## src/rtl/permutation_xor.sv

```systemverilog
// permutation_xor: one ASCON permutation round per enabled clock edge.
// Optional tag tap on x3/x4 enabled by PERMUTATION_XOR_TAG_EN.
package ascon_pack;
  typedef logic [0:4][63:0] type_state;
endpackage

module permutation_xor
  import ascon_pack::*;
(
  input  logic           clock_i,
  input  logic           rst_i,
  input  type_state      S_i,
  input  logic           init_state_i,
  input  logic [3:0]     round_i,
  input  logic           ctrl_1_i,
  input  logic [127:0]   data_1_i,
  input  logic           ctrl_2_i,
  input  logic [191:0]   data_2_i,
  input  logic           write_enable_i,
  output logic [127:0]   cipher_o,
  output logic [127:0]   tag_o
);

  localparam logic [4:0] SBOX [0:31] = '{
    5'h04, 5'h0B, 5'h1F, 5'h14,
    5'h1A, 5'h15, 5'h09, 5'h02,
    5'h1B, 5'h05, 5'h08, 5'h12,
    5'h1D, 5'h03, 5'h06, 5'h1C,
    5'h1E, 5'h13, 5'h07, 5'h0E,
    5'h00, 5'h0D, 5'h11, 5'h18,
    5'h10, 5'h0C, 5'h01, 5'h19,
    5'h16, 5'h0A, 5'h0F, 5'h17
  };

  type_state state_q;
  type_state in_st;
  type_state rate_st;
  type_state cst_st;
  type_state sbx_st;
  type_state lin_st;
  type_state cap_st;

  logic [7:0] rc;
  logic [4:0] col;
  logic [4:0] sub;

  function automatic logic [63:0] ror(
    input logic [63:0] v,
    input logic [5:0]  n
  );
    return (v >> n) | (v << (7'd64 - {1'b0, n}));
  endfunction

  // datapath source: external load or the round register
  assign in_st = init_state_i ? S_i : state_q;

  // rate XOR on x0/x1 (absorb / encrypt)
  always_comb begin
    rate_st = in_st;
    if (ctrl_1_i) begin
      rate_st[0] = in_st[0] ^ data_1_i[127:64];
      rate_st[1] = in_st[1] ^ data_1_i[63:0];
    end
  end

  assign cipher_o = {rate_st[0], rate_st[1]};

  // round constant {~r, r} into the low byte of x2
  assign rc = {~round_i, round_i};

  always_comb begin
    cst_st    = rate_st;
    cst_st[2] = rate_st[2] ^ {56'h0, rc};
  end

  // 5-bit S-box applied to every bit column, x0 as MSB
  always_comb begin
    sbx_st = '0;
    col    = '0;
    sub    = '0;
    for (int j = 0; j < 64; j++) begin
      col = {cst_st[0][j], cst_st[1][j],
             cst_st[2][j], cst_st[3][j],
             cst_st[4][j]};
      sub = SBOX[col];
      sbx_st[0][j] = sub[4];
      sbx_st[1][j] = sub[3];
      sbx_st[2][j] = sub[2];
      sbx_st[3][j] = sub[1];
      sbx_st[4][j] = sub[0];
    end
  end

  // per-word linear diffusion
  always_comb begin
    lin_st[0] = sbx_st[0]
              ^ ror(sbx_st[0], 6'd19)
              ^ ror(sbx_st[0], 6'd28);
    lin_st[1] = sbx_st[1]
              ^ ror(sbx_st[1], 6'd61)
              ^ ror(sbx_st[1], 6'd39);
    lin_st[2] = sbx_st[2]
              ^ ror(sbx_st[2], 6'd1)
              ^ ror(sbx_st[2], 6'd6);
    lin_st[3] = sbx_st[3]
              ^ ror(sbx_st[3], 6'd10)
              ^ ror(sbx_st[3], 6'd17);
    lin_st[4] = sbx_st[4]
              ^ ror(sbx_st[4], 6'd7)
              ^ ror(sbx_st[4], 6'd41);
  end

  // capacity XOR on x2..x4 (key add at init/final)
  always_comb begin
    cap_st = lin_st;
    if (ctrl_2_i) begin
      cap_st[2] = lin_st[2] ^ data_2_i[191:128];
      cap_st[3] = lin_st[3] ^ data_2_i[127:64];
      cap_st[4] = lin_st[4] ^ data_2_i[63:0];
    end
  end

`ifdef PERMUTATION_XOR_TAG_EN
  assign tag_o = {cap_st[3], cap_st[4]};
`else
  assign tag_o = 128'h0;
`endif

  // state register: reset wins, otherwise load on enable
  always_ff @(posedge clock_i) begin
    if (rst_i) begin
      state_q <= '0;
    end else if (write_enable_i) begin
      state_q <= cap_st;
    end
  end

endmodule

```

## config.mk

```make
export PLATFORM = asap7
export DESIGN_NAME = permutation_xor
export DESIGN_NICKNAME = d
export VERILOG_FILES = /design/src/rtl/permutation_xor.sv
export SDC_FILE = /design/constraint.sdc
export NUM_CORES = 2
export LEC_CHECK = 0
export ABC_AREA = 1
export CAP_MARGIN = 20
export CORE_UTILIZATION = 55
export CORNER = TC
export DETAILED_ROUTE_END_ITERATION = 12
export DONT_BUFFER_PORTS = 1
export PLACE_DENSITY = 0.76
export SKIP_LAST_GASP = 1
export SLEW_MARGIN = 20
export SYNTH_ARGS = -nofsm -noshare
export SYNTH_HDL_FRONTEND = slang
export SYNTH_SLANG_ARGS = --single-unit
```

## constraint.sdc

```tcl
# times in ps, capacitances in fF
create_clock -name clock_i -period 490 [get_ports clock_i]
set_input_delay 98 -clock clock_i [delete_from_list [all_inputs] [get_ports clock_i]]
set_output_delay 98 -clock clock_i [all_outputs]
set_load 2 [all_outputs]
```

==> impl_results.md <==
- Die width: 38.1 um
- Reg2reg start: state_q[298]
- Clock-pin slew on the worst setup and hold paths: 17 ps
- YS warnings: 1
- Primary FF master, synth: DFFHQNx1
- Commonest non-fill, non-tap cell in the layout: XOR2x2
- Largest regs: state_q x320
- FF-to-FF setup slack: 100 ps
- Worst Path Max Fanout: 71
- Setup Viol. Count Final: 99
- Worst hold slack: 15.3 ps
- Dominant cells by area after synthesis: XOR2x2, DFFHQNx1, AOI21x1, NAND2x1, OAI21x1
- Vias: 59,200
- Die area: 1450 um^2
- Initial Utilization: 55.3%
- Measured slew at the worst slew-check pin: 316 ps
- # IOs: 906
- FF-to-FF End: state_q[279]
- Max incr delay on CP: 60 ps
- Port Buffers: 0
- CP max stage cell: NAND2x2
- Post-synthesis cell type count: 33
- Minimum clock period: 550 ps
- Root buffer cell: BUFx8
- PD cells: 14,500 nW/um^2
- Num Clock Sinks: 320
- Vias in the first global route: 51,200
- Buffers & Inverters on Critical Path: 5
- Critical Path Start: ctrl_1_i
- Max Clock Skew: 10.3 ps
- FMAX: 1820 MHz
- # fillers: 6,690
- Max reg flops: 320
- Outcome: complete, but fails checks
- Syn_area_per_cell: 0.118 um^2
- Layout cell share with drive strength beyond 1: 41.7%
- Total gr overflow: 0
- Area share of the leading cell type in the synthesized netlist: 21.6%
- HPWL after DPL: 22,500 um
- Router iterations before antenna repair: 5
- CP endpoint kind: primary output
- Nets: 7,550
- Cell area after synthesis: 715 um^2
- Row Count: 133
- Max clock buf depth: 3
- CP Cell Sequence: BUFx24, BUFx24, NAND2x2, INVx1, NOR3x2, NOR2x2, BUFx3, BUFx3
- WS Path Type: in2out
- Antenna Nets Post-Route: 0
- Top delay family on crit path: buffers and inverters
- CTS buffer count: 22
- Commonest non-fill, non-tap cells in the layout: XOR2x2, BUFx3, NAND2x1
- Worst skew pair latency: 103 ps
- Most flop-heavy register: state_q
- Initial DRC Count: 699
- Largest net degree at the start of global routing: 321
- CP Capture Point: cipher_o[55]
- Core ar.: 1290 um^2
- CTS tree: done
- Final Cycle Share: 112%
- Final hold violation count: 0
- MaxCap Viol Count: 0
- Remaining DRCs: 0
- Layout area overhead: 14.6%
- Final worst slack: -59.5 ps
- Peak VDD IR: 5840 uV
- Reg2reg path depth: 10
- Slew headroom: 1.31%
- Vias/cell: 8.17
- First-pass GRT wire length: 35,900 um
- RSZ-0062 raised after global routing: true
- Worst EP arrival: 452 ps
- CTS H-tree lvls: 1
- Chip height: 38.1 um
- Cell count after synthesis: 6,049
- Async SR Flop Fraction: 0%
- Leakage: 0.661 uW
- Number of cells on the critical path: 8
- Post-place setup slack: -344 ps
- Worst hold path class: in2reg
- Ant. Diodes: 0
- Critical Path RT: 392 ps
- Violated checks: negative setup slack
- Number of synthesized register bits: 320
- Seq/Total Area, Yosys: 13.0%
- Wire per inst: 3.80 um
- Startpoint types: primary input
- Synth area leader: XOR2x2
- DRT Wirelength: 27,500 um
- Global placement routability congestion: 0.696
- Final Max Slew Viols: 0
- GRT Overall Usage: 21.7%
worst min path at each step:
stage / start / to / slack [ps] / depth (start not counted)
2_1_floorplan: state_q[105] / state_q[105] / 64 / 2
3_3_place_gp: state_q[178] / state_q[178] / 65 / 2
3_5_place_dp: state_q[45] / state_q[45] / 66 / 2
4_1_cts: write_enable_i / state_q[165] / 16 / 2
5_1_grt: rst_i / state_q[316] / 14 / 2
6_report: rst_i / state_q[77] / 15 / 2
report_power, final:
group	internal, uW	total (uW)	switching, uW
sequential	1280	1580	299
combinational	4810	9500	4690
clock	456	803	347
total	6550	11900	5330
worst reg2reg max path: stages, from the launching register on:
cell	delay, ps
DFFHQNx1	58
NOR2x1	16
BUFx3	24
AO21x1	28
XOR2x2	43
BUFx3	29
XOR2x2	28
AO21x1	50
XOR2x2	57
XOR2x2	28
AOI21x1	12
what timing repair did:
action                     in CTS  in global routing
setup buffers                  32                 83
gates resized for setup        42                 59
gates cloned                   16                  3
setup endpoints to repair     412                156
hold buffers                    0                  0
pin swaps                      19                 52
cells in the mapped netlist, drive strengths merged, types with 52 or more instances:
cell type,n
XOR2,1089
NAND2,925
AOI21,685
NOR2,536
AO21,483
INV,443
OAI21,408
BUF,365
AND2,346
DFFHQN,320
XNOR2,220
OR2,62
OA21,52
cell type report:
cell class,instances,area [um^2],share of cell area (%)
clock inverter,4,0.452,0.0551
multi-input combinational,4920,572,69.8
timing repair buffer,1065,108,13.2
tap,333,9.71,1.18
tie,128,5.60,0.683
inverter,443,20.2,2.46
sequential,320,93.3,11.4
clock buffer,35,10.4,1.26
stage by stage:
stage / TNS, ps / total power (uW) / cells / util (%) / area, um^2
after floorplan: 0 / 8740 / 6176 / - / 721
after global placement: -97597 / 10700 / 7088 / 60.9 / 787
after detailed placement: -100627 / 10800 / 7092 / 61.0 / 789
after CTS: 0 / 11600 / 7175 / 62.5 / 809
after global routing: -1246 / 12100 / 7248 / 63.4 / 820
final: -1654 / 11900 / 7248 / 63.4 / 820
logic make-up after synthesis:
group                     after synthesis  share of synthesized area [%]
DFF                                   320                           13.0
buffers and inverters                 808                           7.34
other                                   1                        0.00611
xor gates and xnor gates             1309                           29.6
AOI/OAI and AO/OA                    1636                           24.6
and+or+nand+nor                      1975                           25.4
metal layers:
metal / share of wire (%) / routed length [um] / global-route usage [%] / vias to the layer above
M5: 8.1 / 2230 / 10.0 / 30
M1: - / - / - / 20500
M4: 19 / 5260 / 12.9 / 1036
M3: 45 / 12300 / 41.8 / 5828
M6: 0.091 / 25 / 0.106 / 10
M7: 0.13 / 35 / 0.210 / -
M2: 28 / 7650 / 42.1 / 31900
Note: power is estimated with default switching activity, not from simulation.
